`src/rtl/btn_toggle_gen_if.sv`:
```
// Button/toggle bundle: raw button and enable in, toggle pulse, debounced level and pulse count out.
// Pure wiring, no latency and no backpressure.
interface btn_toggle_gen_if;
  logic       btn_in;
  logic       en;
  logic       t;
  logic       btn_level;
  logic [7:0] pulse_cnt;

  modport master (
    output btn_in,
    output en,
    input  t,
    input  btn_level,
    input  pulse_cnt
  );

  modport slave (
    input  btn_in,
    input  en,
    output t,
    output btn_level,
    output pulse_cnt
  );
endinterface

```
`src/rtl/btn_toggle_gen.sv`:
```
// Debounced push-button to single-cycle toggle pulse, with optional auto-repeat while held.
// Press pulse DB_CYCLES+3 edges after btn_in is first sampled high; no backpressure, en only masks pulses.
module btn_toggle_gen #(
  parameter int DB_CYCLES     = 4,
  parameter int REPEAT_DELAY  = 0,
  parameter int REPEAT_PERIOD = 8,
  parameter int CNT_W         = 16
) (
  input  logic            clk,
  input  logic            rst,
  btn_toggle_gen_if.slave bus
);

  localparam logic [CNT_W-1:0] DB_LAST  = CNT_W'(DB_CYCLES - 1);
  localparam logic [CNT_W-1:0] RD_LAST  = CNT_W'((REPEAT_DELAY == 0) ? 0 : REPEAT_DELAY - 1);
  localparam logic [CNT_W-1:0] RP_LAST  = CNT_W'(REPEAT_PERIOD - 1);
  localparam logic [CNT_W-1:0] TMR_MAX  = '1;
  localparam bit               RPT_ON   = (REPEAT_DELAY != 0);

  typedef enum logic [2:0] {
    IDLE,
    DEB_PRESS,
    PRESSED,
    REPEAT,
    DEB_RELEASE
  } state_t;

  state_t           state;
  state_t           state_nxt;
  logic [2:0]       sync_q;
  logic             btn_s;
  logic [CNT_W-1:0] timer;
  logic [CNT_W-1:0] timer_nxt;
  logic             level_q;
  logic             level_nxt;
  logic             pulse_ev;
  logic             t_q;
  logic [7:0]       cnt_q;

  // Capture flop then two synchronizer stages; btn_s is the last stage.
  always_ff @(posedge clk or negedge rst) begin
    if (!rst) begin
      sync_q <= '0;
    end else begin
      sync_q <= {sync_q[1:0], bus.btn_in};
    end
  end

  assign btn_s = sync_q[2];

  always_ff @(posedge clk or negedge rst) begin
    if (!rst) begin
      state <= IDLE;
      timer <= '0;
    end else begin
      state <= state_nxt;
      timer <= timer_nxt;
    end
  end

  always_comb begin
    state_nxt = state;
    timer_nxt = (timer == TMR_MAX) ? timer : timer + CNT_W'(1);
    level_nxt = level_q;
    pulse_ev  = 1'b0;
    case (state)
      IDLE: begin
        timer_nxt = '0;
        if (btn_s) state_nxt = DEB_PRESS;
      end
      DEB_PRESS: begin
        if (!btn_s) begin
          state_nxt = IDLE;
        end else if (timer == DB_LAST) begin
          state_nxt = PRESSED;
          level_nxt = 1'b1;
          pulse_ev  = 1'b1;
        end
      end
      PRESSED: begin
        if (!btn_s) begin
          state_nxt = DEB_RELEASE;
        end else if (RPT_ON && timer == RD_LAST) begin
          state_nxt = REPEAT;
          pulse_ev  = 1'b1;
        end
      end
      REPEAT: begin
        if (!btn_s) begin
          state_nxt = DEB_RELEASE;
        end else if (timer == RP_LAST) begin
          pulse_ev  = 1'b1;
          timer_nxt = '0;
        end
      end
      DEB_RELEASE: begin
        if (btn_s) begin
          state_nxt = PRESSED;
        end else if (timer == DB_LAST) begin
          state_nxt = IDLE;
          level_nxt = 1'b0;
        end
      end
      default: state_nxt = IDLE;
    endcase
    // Every state change restarts the timer, including a bounce back into PRESSED.
    if (state_nxt != state) timer_nxt = '0;
  end

  always_ff @(posedge clk or negedge rst) begin
    if (!rst) begin
      level_q <= 1'b0;
      t_q     <= 1'b0;
      cnt_q   <= '0;
    end else begin
      level_q <= level_nxt;
      t_q     <= pulse_ev & bus.en;
      if (pulse_ev && bus.en) cnt_q <= cnt_q + 8'd1;
    end
  end

  assign bus.t         = t_q;
  assign bus.btn_level = level_q;
  assign bus.pulse_cnt = cnt_q;

endmodule

```
`src/flat_wrapper.sv`:
```
// flat-port wrapper written by rule: the top's interface ports become plain ports
module btn_toggle_gen_flat 
#(
  parameter int DB_CYCLES     = 4,
  parameter int REPEAT_DELAY  = 0,
  parameter int REPEAT_PERIOD = 8,
  parameter int CNT_W         = 16
)
  (clk, rst, bus_btn_in, bus_en, bus_t, bus_btn_level, bus_pulse_cnt);
  btn_toggle_gen_if bus_i ();
  input  logic clk;
  input  logic rst;
  input wire logic [$bits(bus_i.btn_in)-1:0] bus_btn_in;
  input wire logic [$bits(bus_i.en)-1:0] bus_en;
  output wire logic [$bits(bus_i.t)-1:0] bus_t;
  output wire logic [$bits(bus_i.btn_level)-1:0] bus_btn_level;
  output wire logic [$bits(bus_i.pulse_cnt)-1:0] bus_pulse_cnt;
  assign bus_i.btn_in = bus_btn_in;
  assign bus_i.en = bus_en;
  assign bus_t = bus_i.t;
  assign bus_btn_level = bus_i.btn_level;
  assign bus_pulse_cnt = bus_i.pulse_cnt;
  btn_toggle_gen #(.DB_CYCLES(DB_CYCLES), .REPEAT_DELAY(REPEAT_DELAY), .REPEAT_PERIOD(REPEAT_PERIOD), .CNT_W(CNT_W)) u_core (.clk(clk), .rst(rst), .bus(bus_i));
endmodule
```
`config.mk`:
```
export PLATFORM = ihp-sg13g2
export DESIGN_NAME = btn_toggle_gen_flat
export DESIGN_NICKNAME = d
export VERILOG_FILES = /design/src/rtl/btn_toggle_gen_if.sv /design/src/rtl/btn_toggle_gen.sv /design/src/flat_wrapper.sv
export SDC_FILE = /design/constraint.sdc
export NUM_CORES = 1
export LEC_CHECK = 0
export ABC_CLOCK_PERIOD_IN_PS = 2200
export BUFFER_PORTS_ARGS = -buffer_cell sg13g2_buf_2
export CAP_MARGIN = 15
export CORE_MARGIN = 24
export CORE_UTILIZATION = 60
export CTS_BUF_LIST = sg13g2_buf_8 sg13g2_buf_16
export CTS_CLUSTER_SIZE = 4
export DETAILED_ROUTE_END_ITERATION = 16
export HOLD_SLACK_MARGIN = 0.03
export PLACE_DENSITY_LB_ADDON = 0.1
export SYNTH_ARGS = -nofsm -noshare
export SYNTH_HDL_FRONTEND = slang
export SYNTH_SLANG_ARGS = --single-unit
```
`constraint.sdc`:
```
create_clock -name clk -period 2.2 [get_ports clk]
set_input_delay 0.22 -clock clk [delete_from_list [all_inputs] [get_ports clk]]
set_output_delay 0.22 -clock clk [all_outputs]
set_load 0.02 [all_outputs]
```
`ihp-sg13g2_excerpts/config.mk`:
```
# Some lines of ihp-sg13g2/config.mk
# A value set with ?= is a default, which the design's own settings replace.
export DONT_USE_CELLS += \
sg13g2_lgcp_1 \
sg13g2_sighold \
sg13g2_slgcp_1 \
sg13g2_dfrbp_2
export IO_PLACER_V ?= Metal2
export IO_PLACER_H ?= Metal3
export CORE_MARGIN ?= 17.5
export PLACE_DENSITY ?= 0.65
export MIN_ROUTING_LAYER    ?= Metal2
export MAX_ROUTING_LAYER    ?= Metal5
```
`ihp-sg13g2_excerpts/tech.lef`:
```
# Some lines of ihp-sg13g2/lef/sg13g2_tech.lef
LAYER Metal2
  TYPE ROUTING ;
  DIRECTION VERTICAL ;
  PITCH 0.48 ;
  WIDTH 0.20 ;
END Metal2
LAYER Metal3
  TYPE ROUTING ;
  DIRECTION HORIZONTAL ;
  PITCH 0.42 ;
  WIDTH 0.20 ;
END Metal3
LAYER Metal4
  TYPE ROUTING ;
  DIRECTION VERTICAL ;
  PITCH 0.48 ;
  WIDTH 0.20 ;
END Metal4
LAYER Metal5
  TYPE ROUTING ;
  DIRECTION HORIZONTAL ;
  PITCH 0.42 ;
  WIDTH 0.20 ;
END Metal5
# Some lines of ihp-sg13g2/lef/sg13g2_stdcell.lef
SITE CoreSite
  CLASS CORE ;
  SIZE 0.48 BY 3.78 ;
END CoreSite
```
`ihp-sg13g2_excerpts/setRC.tcl`:
```
# Some lines of ihp-sg13g2/setRC.tcl
# kohm/um and pF/um, for estimates until the routed wires are extracted.
set_layer_rc -layer Metal2 -resistance 2.53519E-03 -capacitance 1.69121E-04
set_layer_rc -layer Metal3 -resistance 1.54329E-03 -capacitance 1.82832E-04
set_layer_rc -layer Metal4 -resistance 6.31424E-04 -capacitance 1.66454E-04
set_layer_rc -layer Metal5 -resistance 6.84051E-04 -capacitance 8.57431E-05
set_wire_rc -signal -resistance 2.07259E-03 -capacitance 1.73072E-04
set_wire_rc -clock -resistance 2.48603E-03 -capacitance 1.44812E-04
```
`ihp-sg13g2_excerpts/cells.lib`:
```
/* Excerpt of the cell library that the flow read, with its values unchanged. It holds, for a
   selection of cell families, the type with the most instances after synthesis of the first run. It
   also covers part of the worst setup path after synthesis of the first run. Delay tables are given
   for some arcs of that path. Other cells, attributes and tables are omitted. */
/* ihp-sg13g2/lib/sg13g2_stdcell_typ_1p20V_25C.lib */
library (sg13g2_stdcell_typ_1p20V_25C) {
  delay_model : table_lookup;
  capacitive_load_unit (1,pf);
  leakage_power_unit : "1pW";
  time_unit : "1ns";
  voltage_unit : "1V";
  input_threshold_pct_fall : 50;
  input_threshold_pct_rise : 50;
  nom_temperature : 25;
  nom_voltage : 1.2;
  output_threshold_pct_fall : 50;
  output_threshold_pct_rise : 50;
  slew_lower_threshold_pct_fall : 20;
  slew_lower_threshold_pct_rise : 20;
  slew_upper_threshold_pct_fall : 80;
  slew_upper_threshold_pct_rise : 80;
  operating_conditions (sg13g2_stdcell_typ_1p20V_25C) {
    process : 1;
    temperature : 25;
    voltage : 1.2;
  }
  lu_table_template (TIMING_DELAY_7x7ds1) {
    variable_1 : input_net_transition;
    variable_2 : total_output_net_capacitance;
  }
  cell (sg13g2_a21oi_1) {
    area : 9.072;
    cell_leakage_power : 114.477;
    pin (Y) {
      direction : "output";
      function : "!((A1*A2)+B1)";
    }
    pin (A1) {
      direction : "input";
      capacitance : 0.00301392;
      rise_capacitance : 0.00298592;
      fall_capacitance : 0.00304192;
    }
    pin (A2) {
      direction : "input";
      capacitance : 0.00304949;
      rise_capacitance : 0.00309582;
      fall_capacitance : 0.00300316;
    }
    pin (B1) {
      direction : "input";
      capacitance : 0.00287829;
      rise_capacitance : 0.0029488;
      fall_capacitance : 0.00280779;
    }
  }
  cell (sg13g2_and3_2) {
    area : 12.7008;
    pin (X) {
      direction : "output";
      function : "(A*B*C)";
      timing () {
        related_pin : "B";
        timing_sense : positive_unate;
        timing_type : combinational;
        cell_rise (TIMING_DELAY_7x7ds1) {
          index_1 ("0.0186, 0.0966, 0.174, 0.3294, 0.6408, 1.263, 2.5074");
          index_2 ("0.001, 0.0468, 0.078, 0.1296, 0.216, 0.36, 0.6");
          values ( \
            "0.121094, 0.210044, 0.255274, 0.32805, 0.448608, 0.648675, 0.982184", \
            "0.153584, 0.242931, 0.288392, 0.361214, 0.481827, 0.681967, 1.01656", \
            "0.179479, 0.270298, 0.315952, 0.388795, 0.509439, 0.709676, 1.04321", \
            "0.220003, 0.314374, 0.360346, 0.433504, 0.554166, 0.754666, 1.08818", \
            "0.280307, 0.381701, 0.428512, 0.500585, 0.62096, 0.820976, 1.15489", \
            "0.364509, 0.480918, 0.528895, 0.600924, 0.720674, 0.920686, 1.25366", \
            "0.480071, 0.618376, 0.672422, 0.747682, 0.869313, 1.06818, 1.39952" \
          );
        }
      }
    }
    pin (A) {
      direction : "input";
      capacitance : 0.00255446;
      rise_capacitance : 0.00255073;
      fall_capacitance : 0.00255819;
    }
    pin (B) {
      direction : "input";
      capacitance : 0.00252396;
      rise_capacitance : 0.00257083;
      fall_capacitance : 0.00247709;
    }
    pin (C) {
      direction : "input";
      capacitance : 0.00252784;
      rise_capacitance : 0.00258596;
      fall_capacitance : 0.00246972;
    }
  }
  cell (sg13g2_buf_4) {
    area : 14.5152;
    pin (X) {
      direction : "output";
      function : "A";
      timing () {
        related_pin : "A";
        timing_sense : positive_unate;
        timing_type : combinational;
        cell_fall (TIMING_DELAY_7x7ds1) {
          index_1 ("0.0186, 0.0966, 0.174, 0.3294, 0.6408, 1.263, 2.5074");
          index_2 ("0.001, 0.0936, 0.156, 0.2592, 0.432, 0.72, 1.2");
          values ( \
            "0.0624446, 0.126646, 0.162059, 0.219971, 0.3164, 0.47678, 0.744084", \
            "0.0998451, 0.165055, 0.200625, 0.258456, 0.354944, 0.515315, 0.782426", \
            "0.124525, 0.191821, 0.227359, 0.285247, 0.381483, 0.541902, 0.809068", \
            "0.159644, 0.231784, 0.267445, 0.325087, 0.421314, 0.581694, 0.848629", \
            "0.206049, 0.287523, 0.324136, 0.381138, 0.476863, 0.636349, 0.903047", \
            "0.260422, 0.356317, 0.393672, 0.451581, 0.546171, 0.704788, 0.970741", \
            "0.316414, 0.433542, 0.476436, 0.536923, 0.632485, 0.792146, 1.05667" \
          );
        }
      }
    }
    pin (A) {
      direction : "input";
      capacitance : 0.00370215;
      rise_capacitance : 0.0038592;
      fall_capacitance : 0.00354511;
    }
  }
  cell (sg13g2_dfrbpq_1) {
    area : 48.9888;
    cell_leakage_power : 510.516;
    pin (Q) {
      direction : "output";
      function : "IQ";
    }
    pin (CLK) {
      direction : "input";
      capacitance : 0.00276968;
      rise_capacitance : 0.00296935;
      fall_capacitance : 0.00253673;
    }
    pin (D) {
      direction : "input";
      capacitance : 0.00141962;
      rise_capacitance : 0.00140953;
      fall_capacitance : 0.00142972;
    }
    pin (RESET_B) {
      direction : "input";
      capacitance : 0.00508666;
      rise_capacitance : 0.00509659;
      fall_capacitance : 0.00507838;
    }
    ff (IQ,IQN) {
      clear : "RESET_B'";
      clocked_on : "CLK";
      next_state : "D";
    }
  }
  cell (sg13g2_nor4_2) {
    area : 21.7728;
    pin (Y) {
      direction : "output";
      function : "!(A+B+C+D)";
      timing () {
        related_pin : "B";
        timing_sense : negative_unate;
        timing_type : combinational;
        cell_rise (TIMING_DELAY_7x7ds1) {
          index_1 ("0.0186, 0.0966, 0.174, 0.3294, 0.6408, 1.263, 2.5074");
          index_2 ("0.001, 0.0468, 0.078, 0.1296, 0.216, 0.36, 0.6");
          values ( \
            "0.106402, 0.381209, 0.565723, 0.870422, 1.38039, 2.23012, 3.64633", \
            "0.131772, 0.407908, 0.592791, 0.898184, 1.40872, 2.25888, 3.6756", \
            "0.148284, 0.429142, 0.614416, 0.91995, 1.43094, 2.28123, 3.69725", \
            "0.171035, 0.469407, 0.655678, 0.961455, 1.47611, 2.32276, 3.73989", \
            "0.198486, 0.541047, 0.735455, 1.04524, 1.55715, 2.40812, 3.82583", \
            "0.229612, 0.652975, 0.869757, 1.19948, 1.724, 2.5772, 3.99471", \
            "0.283305, 0.82364, 1.08197, 1.45514, 2.02385, 2.90841, 4.33699" \
          );
        }
      }
    }
    pin (A) {
      direction : "input";
      capacitance : 0.00575888;
      rise_capacitance : 0.00569235;
      fall_capacitance : 0.0058254;
    }
    pin (B) {
      direction : "input";
      capacitance : 0.00571716;
      rise_capacitance : 0.00569981;
      fall_capacitance : 0.0057345;
    }
    pin (C) {
      direction : "input";
      capacitance : 0.00567206;
      rise_capacitance : 0.00570015;
      fall_capacitance : 0.00564397;
    }
    pin (D) {
      direction : "input";
      capacitance : 0.00553397;
      rise_capacitance : 0.00571868;
      fall_capacitance : 0.00534926;
    }
  }
  cell (sg13g2_xnor2_1) {
    area : 14.5152;
    cell_leakage_power : 194.767;
    pin (Y) {
      direction : "output";
      function : "!(A^B)";
    }
    pin (A) {
      direction : "input";
      capacitance : 0.00562179;
      rise_capacitance : 0.00565498;
      fall_capacitance : 0.0055886;
    }
    pin (B) {
      direction : "input";
      capacitance : 0.00508831;
      rise_capacitance : 0.00510961;
      fall_capacitance : 0.00506701;
    }
  }
}
```
* Use of the excerpt's cells after synthesis of the first run *
instances and area
  cell type         number  area (um2)
  dfrbpq_1          32      1567.6
  a21oi_1           15      136.1
  xnor2_1           14      203.2
  nor4_2            3       65.3
  buf_4             1       14.5
  and3_2            1       12.7
  other types (23)  81      796.4
  total             147     2795.9

* Worst setup path after synthesis of the first run, arc by arc *
Ideal clock, no wire load.

start of the path
  path type = reg-to-reg
  clock arrival at the launching flip-flop = 0.0000 ns

arc by arc
  cell type  pins      transitions   slew at the input (ns)  fanout  load (pF)  cell delay (ns)  arrival at the output (ns)
  dfrbpq_1   CLK to Q  rise to rise  0.0000                  7       0.0223     0.2093           0.2093
  nand4_1    C to Y    rise to fall  0.0990                  3       0.0138     0.2100           0.4193
  nor4_2     B to Y    fall to rise  0.1893                  4       0.0132     0.2258           0.6450
  and3_2     B to X    rise to rise  0.1800                  4       0.0118     0.2024           0.8475
  nand3_1    C to Y    rise to fall  0.0533                  4       0.0126     0.1398           0.9873
  buf_4      A to X    fall to fall  0.1331                  10      0.0304     0.1325           1.1199
  a21oi_1    A1 to Y   fall to rise  0.0415                  1       0.0014     0.0569           1.1768

at the end point
  data arrival time = 1.1768 ns
  data required time = 2.0762 ns
  setup slack = 0.8995 ns

==> results of run 1 <==
-- routing by layer --
layer | wire (um) | vias up | GRT usage
Metal5 | 0 | - | 0
Metal4 | 86 | 0 | 0.000340
Metal3 | 1890 | 22 | 0.0715
Metal2 | 2330 | 545 | 0.127
Metal1 | - | 596 | -
-- cell usage after synthesis (all sizes together) --
| cell | n | area [um2] |
|---|---|---|
| dfrbpq | 32 | 1570 |
| a21oi | 15 | 136 |
| xnor2 | 14 | 203 |
| nand2 | 11 | 79.8 |
| and2 | 7 | 63.5 |
| inv | 7 | 38.1 |
| nand4 | 7 | 76.2 |
| nor2 | 7 | 50.8 |
| nor3 | 7 | 63.5 |
| nand3 | 6 | 54.4 |
| and3 | 5 | 63.5 |
| nor4 | 5 | 87.1 |
| buf | 4 | 54.4 |
| xor2 | 4 | 58.1 |
| a21o | 3 | 38.1 |
| a221oi | 2 | 29.0 |
| a22oi | 2 | 21.7 |
| o21ai | 2 | 18.1 |
| or3 | 2 | 25.4 |
| and4 | 1 | 14.5 |
| mux2 | 1 | 18.1 |
| nor2b | 1 | 9.07 |
| or2 | 1 | 9.07 |
| or4 | 1 | 16.3 |
-- placed cells by master, fill, tap and decap left out, drive strengths merged, types with 2 or more instances in the layout --
master / instances
nor3: 7
a21oi: 15
and2: 7
a221oi: 2
or3: 2
xnor2: 14
dfrbpq: 32
xor2: 4
a21o: 3
nand3: 6
nand2: 11
nand4: 7
nor2: 7
inv: 7
nor4: 5
a22oi: 2
and3: 5
buf: 29
o21ai: 2
-- critical path: stages, from the launching register on --
cell and delay (ns):
sg13g2_dfrbpq_1 0.25, sg13g2_nand4_1 0.25, sg13g2_nor4_2 0.27, sg13g2_and3_2 0.22, sg13g2_nand3_1 0.23, sg13g2_buf_1 0.20
sg13g2_a21oi_1 0.10
-- logic make-up (layout without fill, tap and decap cells) --
group / after synthesis / after routing / synth area share
AO/OA/AOI/OAI: 24 / 24 / 0.0869
XOR/XNOR: 18 / 18 / 0.0934
flip-flops: 32 / 32 / 0.561
AND/OR/NAND/NOR: 61 / 61 / 0.219
buffers and inverters: 11 / 36 / 0.0331
multiplexers: 1 / 1 / 0.00649
-- metrics by stage --
stage          std cells  setup WS (ns)  instance area, um2  hold WS [ns]
2_1_floorplan        147          0.899                2800         0.184
3_3_place_gp         163          0.679                2910         0.184
3_5_place_dp         163          0.565                2910         0.186
4_1_cts              172          0.556                3120         0.135
5_1_grt              172          0.431                3120         0.130
6_report             172          0.537                3120         0.143
-- sequential cells by signal (all words and copies together) (netlist names) --
signal and flops:
u_core.bus.t 1, u_core.timer 16, u_core.sync_q 3, u_core.state 3, u_core.bus.btn_level 1, u_core.bus.pulse_cnt 8
-- power by group through the flow --
| stage | logic, uW | registers, uW | clock network, uW |
|---|---|---|---|
| 4_1_cts | 25.5 | 799 | 458 |
| 3_3_place_gp | 24.5 | 805 | 0 |
| 5_1_grt | 28.2 | 800 | 488 |
| 3_5_place_dp | 25.4 | 805 | 0 |
| 6_report | 25.3 | 799 | 453 |
| 2_1_floorplan | 12.7 | 805 | 0 |
-- final timing paths --
kind / from / to / slack (ns)
max: u_core.timer[2] / u_core.timer[12] / 0.54
min: bus_btn_in / u_core.sync_q[0] / 0.14
max reg2reg: u_core.timer[2] / u_core.timer[12] / 0.54
min reg2reg: u_core.sync_q[0] / u_core.sync_q[1] / 0.19
max in group asynchronous: rst / u_core.state[1] / 1.40
min in group asynchronous: rst / u_core.bus.pulse_cnt[3] / 0.30
-- layout make-up --
class	count	area, um2
Timing Repair Buffer	20	169
Multi-Input combinational cell	104	1140
Clock buffer	9	212
Sequential cell	32	1570
Fill cell	182	1260
Inverter	7	38.1
==> metrics.log, run 1 <==
[metrics] half-perimeter wire length after detailed placement: 3310 um
[metrics] number of primary I/O pins: 14
[metrics] drt first pass iters: 4
[metrics] maximum resistive drop on vdd: 2.29 mV
[metrics] gr usage total: 0.0479
[metrics] ratio of final minimum period to clock period: 0.756
[metrics] count of maximum capacitance violations: 0
[metrics] portion of total power attributed to sequential cells: 0.626
[metrics] Worst-Margin Slew: 0.392 ns
[metrics] # port buffers: 13
[metrics] outcome: complete, no violations
[metrics] max-slew violations: 0
[metrics] fin nets: 178
[metrics] overflow left after global routing: 0
[metrics] cell internal power dissipation: 1100 uW
[metrics] Floorplan Core Area: 4380 um2
[metrics] Initial Utilization: 0.638
[metrics] Max Clock Skew: 0.00349 ns
[metrics] width of the die: 116 um
[metrics] pin count of the biggest net entering global routing: 9
[metrics] reg2reg path depth: 6
[metrics] Remaining DRCs: 0
[metrics] Num CTS Buffers: 9
[metrics] Die Outline Area: 13500 um2
[metrics] fraction of final layout cells with drive strength greater than 1: 0.157
[metrics] average footprint of a synthesized cell: 19.0 um2
[metrics] hold-fix buffer count after cts: 0
[metrics] H-tree Lvls: 3
[metrics] vias after detailed routing: 1163
[metrics] setup repair after global routing missed its margin: no
[metrics] number of well-tap cells placed: 0
[metrics] clock edge transition at the registers on the reported setup and hold paths: 0.02 ns
[metrics] number of antenna violations at the first check in global routing: 0
[metrics] Synth Warn #: 1
[metrics] hold depth: 1
[metrics] share of the yosys chip area belonging to registers: 0.561
[metrics] register bit count reported by yosys: 32
[metrics] combinational group share of total power: 0.020
[metrics] clock tree from TritonCTS: done
[metrics] number of instances resized during post-cts repair: 0
[metrics] fin crit period: 1.66 ns
[metrics] portion of total power attributed to the clock network: 0.354
[metrics] mapped cell area: 2800 um2
[metrics] setup tns final: 0 ns
[metrics] number of standard-cell rows in the floorplan: 17
[metrics] Sink Count: 32
[metrics] number of distinct standard cells referenced by the synthesized netlist: 29
[metrics] critical path endpoint category: register
[metrics] Setup-failing EPs final: 0
[metrics] antenna diode count: 0
[metrics] top fanout value on the critical path: 8
[metrics] Startpoint Class: register
[metrics] Wirelength per Cell: 25.1 um
[metrics] Static Leakage: 0.101 uW
[metrics] total routed wirelength: 4310 um
[metrics] Switch Pwr: 176 uW
[metrics] Syn Inst Count: 147
[metrics] power density over the cells: 409 nW/um2
[metrics] class of the tightest hold or removal check: in2reg
[metrics] Core Util, Final: 0.713
[metrics] die height: 116 um
[metrics] wire length of the first global-routing pass: 7240 um
[metrics] Routed Antenna Nets: 0
[metrics] area growth from synthesis to final layout: 11.7%
[metrics] Worst slew margin: 0.844
[metrics] WP data arrival: 1.70 ns
[metrics] setup bufs post-CTS: 0
[metrics] Initial DRC Count: 78
[metrics] Hold Vio Cnt, Final: 0
[metrics] GP Congestion: 0.486
[metrics] mean number of vias per cell: 6.76
[metrics] insertion delay of the later-clocked pin in the worst-skew pair: 0.16 ns
[metrics] Setup CP Type: reg2reg
[metrics] Post-Syn Nets: 151
[metrics] max frequency: 0.601 GHz
[metrics] data required time at the worst endpoint: 2.23 ns
[metrics] CTS root buffer: sg13g2_buf_8
[metrics] Clock Tree Buf Depth: 2
[metrics] proportion of total power due to net switching: 0.138
[metrics] total power: 1280 uW
[metrics] pins over their fanout limit: 0
[metrics] vias in the first global route: 1207
Power figures use the tool's default switching activity.
==> run 2, diff against run 1 <==
Settings changed: ABC_AREA from default to 1, ABC_CLOCK_PERIOD_IN_PS 2200 to 1500, CORE_UTILIZATION 60 to 52.
Clock period 2.2 ns to 1.5 ns, I/O delays scaled along.
==> run 2 against run 1 <==
Clock skew is essentially flat; utilization down 4.6 points; flip-flop and latch count is the same; worst hold slack worse by 0.071 ns; wire length grew 2.6%; sequential power up 60%; combinational power grew to 8.5 times the previous value; die area up 7.7%; clock power is 56% higher; global-route usage decreased by 0.38 points; total power increased by 73%; synthesized cell count increased by 10%.
==> metrics.log, run 2 <==
[metrics] register bit count reported by yosys: 32 (unchanged)
[metrics] reg2reg setup slack: 0.04 ns (-0.49 ns)
[metrics] CTS root buffer: sg13g2_buf_8
[metrics] Switch Pwr: 415 uW (+140%)
[metrics] portion of total power attributed to the clock network: 0.320 (-0.034)
[metrics] Post-synth top flop: sg13g2_dfrbpq_1
[metrics] Clock Tree Buf Depth: 2 (unchanged)
[metrics] max-slew violations: 0 (unchanged)
[metrics] Setup-failing EPs final: 0 (unchanged)
[metrics] setup tns final: 0 ns (unchanged)
[metrics] final instance area: 3290 um2 (+5.3%)
[metrics] commonest non-fill, non-tap cells in the layout: sg13g2_dfrbpq_1 (30), sg13g2_inv_1 (26), sg13g2_nand2_1 (24)
[metrics] post-synth top area share: 0.571 (+0.0104)
[metrics] Metal2 track utilization from global routing: 0.110 (-0.0168)
[metrics] highest cell delay on the worst timing path: 0.19 ns (-0.08 ns)
[metrics] antenna diode count: 0 (unchanged)
[metrics] top fanout value on the critical path: 8 (unchanged)
[metrics] clock tree from TritonCTS: done
[metrics] number of primary I/O pins: 14 (unchanged)
[metrics] Core Util, Final: 0.667 (-0.0463)
[metrics] max frequency: 0.686 GHz (+14%)
[metrics] Floorplan Core Area: 4930 um2 (+13%)
[metrics] Sink Count: 32 (unchanged)
[metrics] Syn Inst Count: 162 (+10%)
[metrics] total routed wirelength: 4430 um (+2.6%)
[metrics] overflow left after global routing: 0 (unchanged)
[metrics] cell internal power dissipation: 1790 uW (+62%)
[metrics] fill cell count: 248 (+36%)
[metrics] setup repair after global routing missed its margin: yes
[metrics] Critical Path Slowest Stage Cell: sg13g2_dfrbpq_2
[metrics] half-perimeter wire length after detailed placement: 3240 um (-2.2%)
[metrics] ordered list of cells on the worst path: nand2_2 -> nor3_2 -> nand4_1 -> nor3_2 -> nand4_1 -> nor3_2 -> nand3_1 -> buf_4 -> a21oi_1
[metrics] ratio of final minimum period to clock period: 0.972 (+0.216)
[metrics] Startpoint Class: register
[metrics] WP data arrival: 1.50 ns (-0.20 ns)
[metrics] insertion delay of the later-clocked pin in the worst-skew pair: 0.17 ns (about the same)
[metrics] Routed Antenna Nets: 0 (unchanged)
[metrics] drt first pass iters: 4 (unchanged)
[metrics] H-tree Lvls: 3 (unchanged)
[metrics] Num CTS Buffers: 9 (unchanged)
[metrics] number of standard-cell rows in the floorplan: 18 (+1)
[metrics] Static Leakage: 0.121 uW (+20%)
[metrics] clock edge transition at the registers on the reported setup and hold paths: 0.03 ns (about the same)
[metrics] share of the yosys chip area belonging to registers: 0.571 (+0.0104)
[metrics] hold depth: 1 (unchanged)
[metrics] Wirelength per Cell: 21.4 um (-15%)
[metrics] number of flip-flops in the largest register: 16 (unchanged)
[metrics] Worst slew margin: 0.908 (+0.0647)
[metrics] count of maximum capacitance violations: 0 (unchanged)
[metrics] global routing's busiest layer: Metal2
[metrics] average footprint of a synthesized cell: 16.9 um2 (-11%)
[metrics] vias after detailed routing: 1179 (+1.4%)
[metrics] total power: 2200 uW (+73%)
[metrics] Biggest register: u_core.timer
[metrics] fraction of final layout cells with drive strength greater than 1: 0.203 (+0.0459)
[metrics] GP Congestion: 0.493 (+1.5%)
[metrics] Remaining DRCs: 0 (unchanged)
[metrics] # port buffers: 13 (unchanged)
[metrics] maximum resistive drop on vdd: 6.18 mV (+170%)
[metrics] critical path endpoint category: register
[metrics] Synth Warn #: 1 (unchanged)
[metrics] dominant cells by area after synthesis: sg13g2_dfrbpq_1 (57%), sg13g2_xnor2_1 (9.0%), sg13g2_nand2_1 (6.6%)
[metrics] post-synth top area cell: sg13g2_dfrbpq_1
[metrics] fin nets: 206 (+16%)
[metrics] Reg2Reg Capture Point: u_core.timer[9]
[metrics] most common cell in the netlist: sg13g2_dfrbpq_1
[metrics] width of the die: 121 um (+3.8%)
[metrics] worst hold endpoint: u_core.sync_q[0]
[metrics] area growth from synthesis to final layout: 19.8%
[metrics] Die Outline Area: 14600 um2 (+7.7%)
[metrics] most numerous cell types in the synthesized netlist: sg13g2_dfrbpq_1 (32), sg13g2_nand2_1 (25), sg13g2_inv_1 (20), sg13g2_a21oi_1 (18), sg13g2_xnor2_1 (17)
[metrics] fin crit period: 1.46 ns (-0.205 ns)
[metrics] mapped cell area: 2750 um2 (-1.8%)
[metrics] area of the multi-input gates: 1090 um2 (-4.5%)
[metrics] proportion of total power due to net switching: 0.188 (+0.0506)
[metrics] Max Clock Skew: 0.00380 ns (+0.000308 ns)
[metrics] commonest non-fill, non-tap cell in the layout: sg13g2_dfrbpq_1
[metrics] pin count of the biggest net entering global routing: 9 (unchanged)
[metrics] most frequent cell on the critical path: sg13g2_nor3_2
[metrics] number of distinct standard cells referenced by the synthesized netlist: 19 (-34%)
[metrics] portion of total power attributed to sequential cells: 0.583 (-0.043)
[metrics] Worst-Margin Slew: 0.230 ns (-0.162 ns)
[metrics] reg-to-reg critical path startpoint: u_core.timer[0]
[metrics] source of the worst hold timing path: bus_btn_in
[metrics] mean number of vias per cell: 5.70 (-16%)
[metrics] wire length of the first global-routing pass: 7140 um (-1.3%)
[metrics] Setup CP Type: reg2reg
[metrics] total placed instance area: 2960 um2 (+1.6%)
[metrics] Hold Vio Cnt, Final: 0 (unchanged)
[metrics] GR Metal3 Demand/Resource: 0.0715 (about the same)
[metrics] Metal4 track demand over resource: 0 (-0.000340)
[metrics] class of the tightest hold or removal check: in2reg
[metrics] outcome: complete, no violations
[metrics] power density over the cells: 670 nW/um2 (+64%)
[metrics] reg2reg path depth: 9 (+3)
[metrics] Post-Syn Nets: 166 (+9.9%)
[metrics] Sequential cell area: 1570 um2 (+0.23%)
[metrics] gr usage total: 0.0442 (-0.00377)
[metrics] die height: 121 um (+3.8%)
[metrics] pins over their fanout limit: 0 (unchanged)
[metrics] Initial DRC Count: 69 (-12%)
[metrics] data required time at the worst endpoint: 1.54 ns (-0.69 ns)
[metrics] number of antenna violations at the first check in global routing: 0 (unchanged)
[metrics] Initial Utilization: 0.557 (-0.0817)
[metrics] vias in the first global route: 1252 (+3.7%)
[metrics] number of well-tap cells placed: 0 (unchanged)
[metrics] combinational group share of total power: 0.097 (+0.077)
run 2: cell types whose count changed after synthesis, sizes merged, moves of 4 or more:
cell | before | now
inv | 7 | 20
nand2 | 11 | 26
nand2b | 0 | 4
and3 | 5 | 0
nor4 | 5 | 1
o21ai | 2 | 9
nor2 | 7 | 12
run 2: cell families after synthesis:
logic type,after synthesis,synth area share
simple gates,61,0.189
buf+inv,23,0.0502
flops,32,0.571
xor+xnor,19,0.100
compound gates,27,0.0892
run 2: how the worst max path moves through the flow:
stage | startpoint | end | slack, ns | cells past startpoint
final | u_core.timer[0] | u_core.timer[9] | 0.04 | 9
after global routing | u_core.timer[0] | u_core.timer[7] | -0.05 | 9
after CTS | u_core.timer[2] | u_core.timer[8] | 0.01 | 9
after detailed placement | u_core.timer[5] | u_core.bus.pulse_cnt[2] | -0.03 | 11
after global placement | u_core.timer[1] | u_core.timer[4] | 0.06 | 9
after floorplan | u_core.timer[1] | u_core.timer[10] | -0.07 | 9
run 2: worst max-delay path, delay by kind of cell, from the launching register on:
kind	cells	cell delay (ns)
compound gates	1	0.07
buf+inv	1	0.14
flops	1	0.19
simple gates	7	0.93
run 2: metrics by stage:
stage	setup slack, ns	std cells	hold slack [ns]
2_1_floorplan	-0.0686	162	0.182
3_3_place_gp	0.0638	188	0.185
3_5_place_dp	-0.0262	188	0.187
4_1_cts	0.0107	204	0.0629
5_1_grt	-0.0501	207	0.0566
6_report	0.0420	207	0.0715
run 2: area by class of cell:
cell class	count	area share
repair buffers	32	0.0822
clock inverters	7	0.0116
inverters	20	0.0337
multi-input cells	107	0.330
clock buffers	9	0.0646
flip-flops and latches	32	0.478
run 2: metal layers:
layer	wire (um)	part of all wire
Metal2	2440	0.55
Metal3	1890	0.43
Metal4	96	0.022
Metal5	0	0
run 2: power groups by stage:
stage	Clock [uW]	Combinational (uW)	Sequential [uW]
floorplan	0	107	1300
global placement	0	190	1290
detailed placement	0	196	1290
CTS	717	201	1290
global route	753	238	1290
finish	705	214	1280
run 2: what timing repair did:
| item | 4_1_cts | 5_1_grt |
|---|---|---|
| gates resized for setup | 2 | 12 |
| setup buffers | 0 | 3 |
| pin swaps | 0 | 5 |
| hold buffers | 0 | 0 |
| gates cloned | 0 | 0 |
| endpoints found under the setup margin | 1 | 23 |
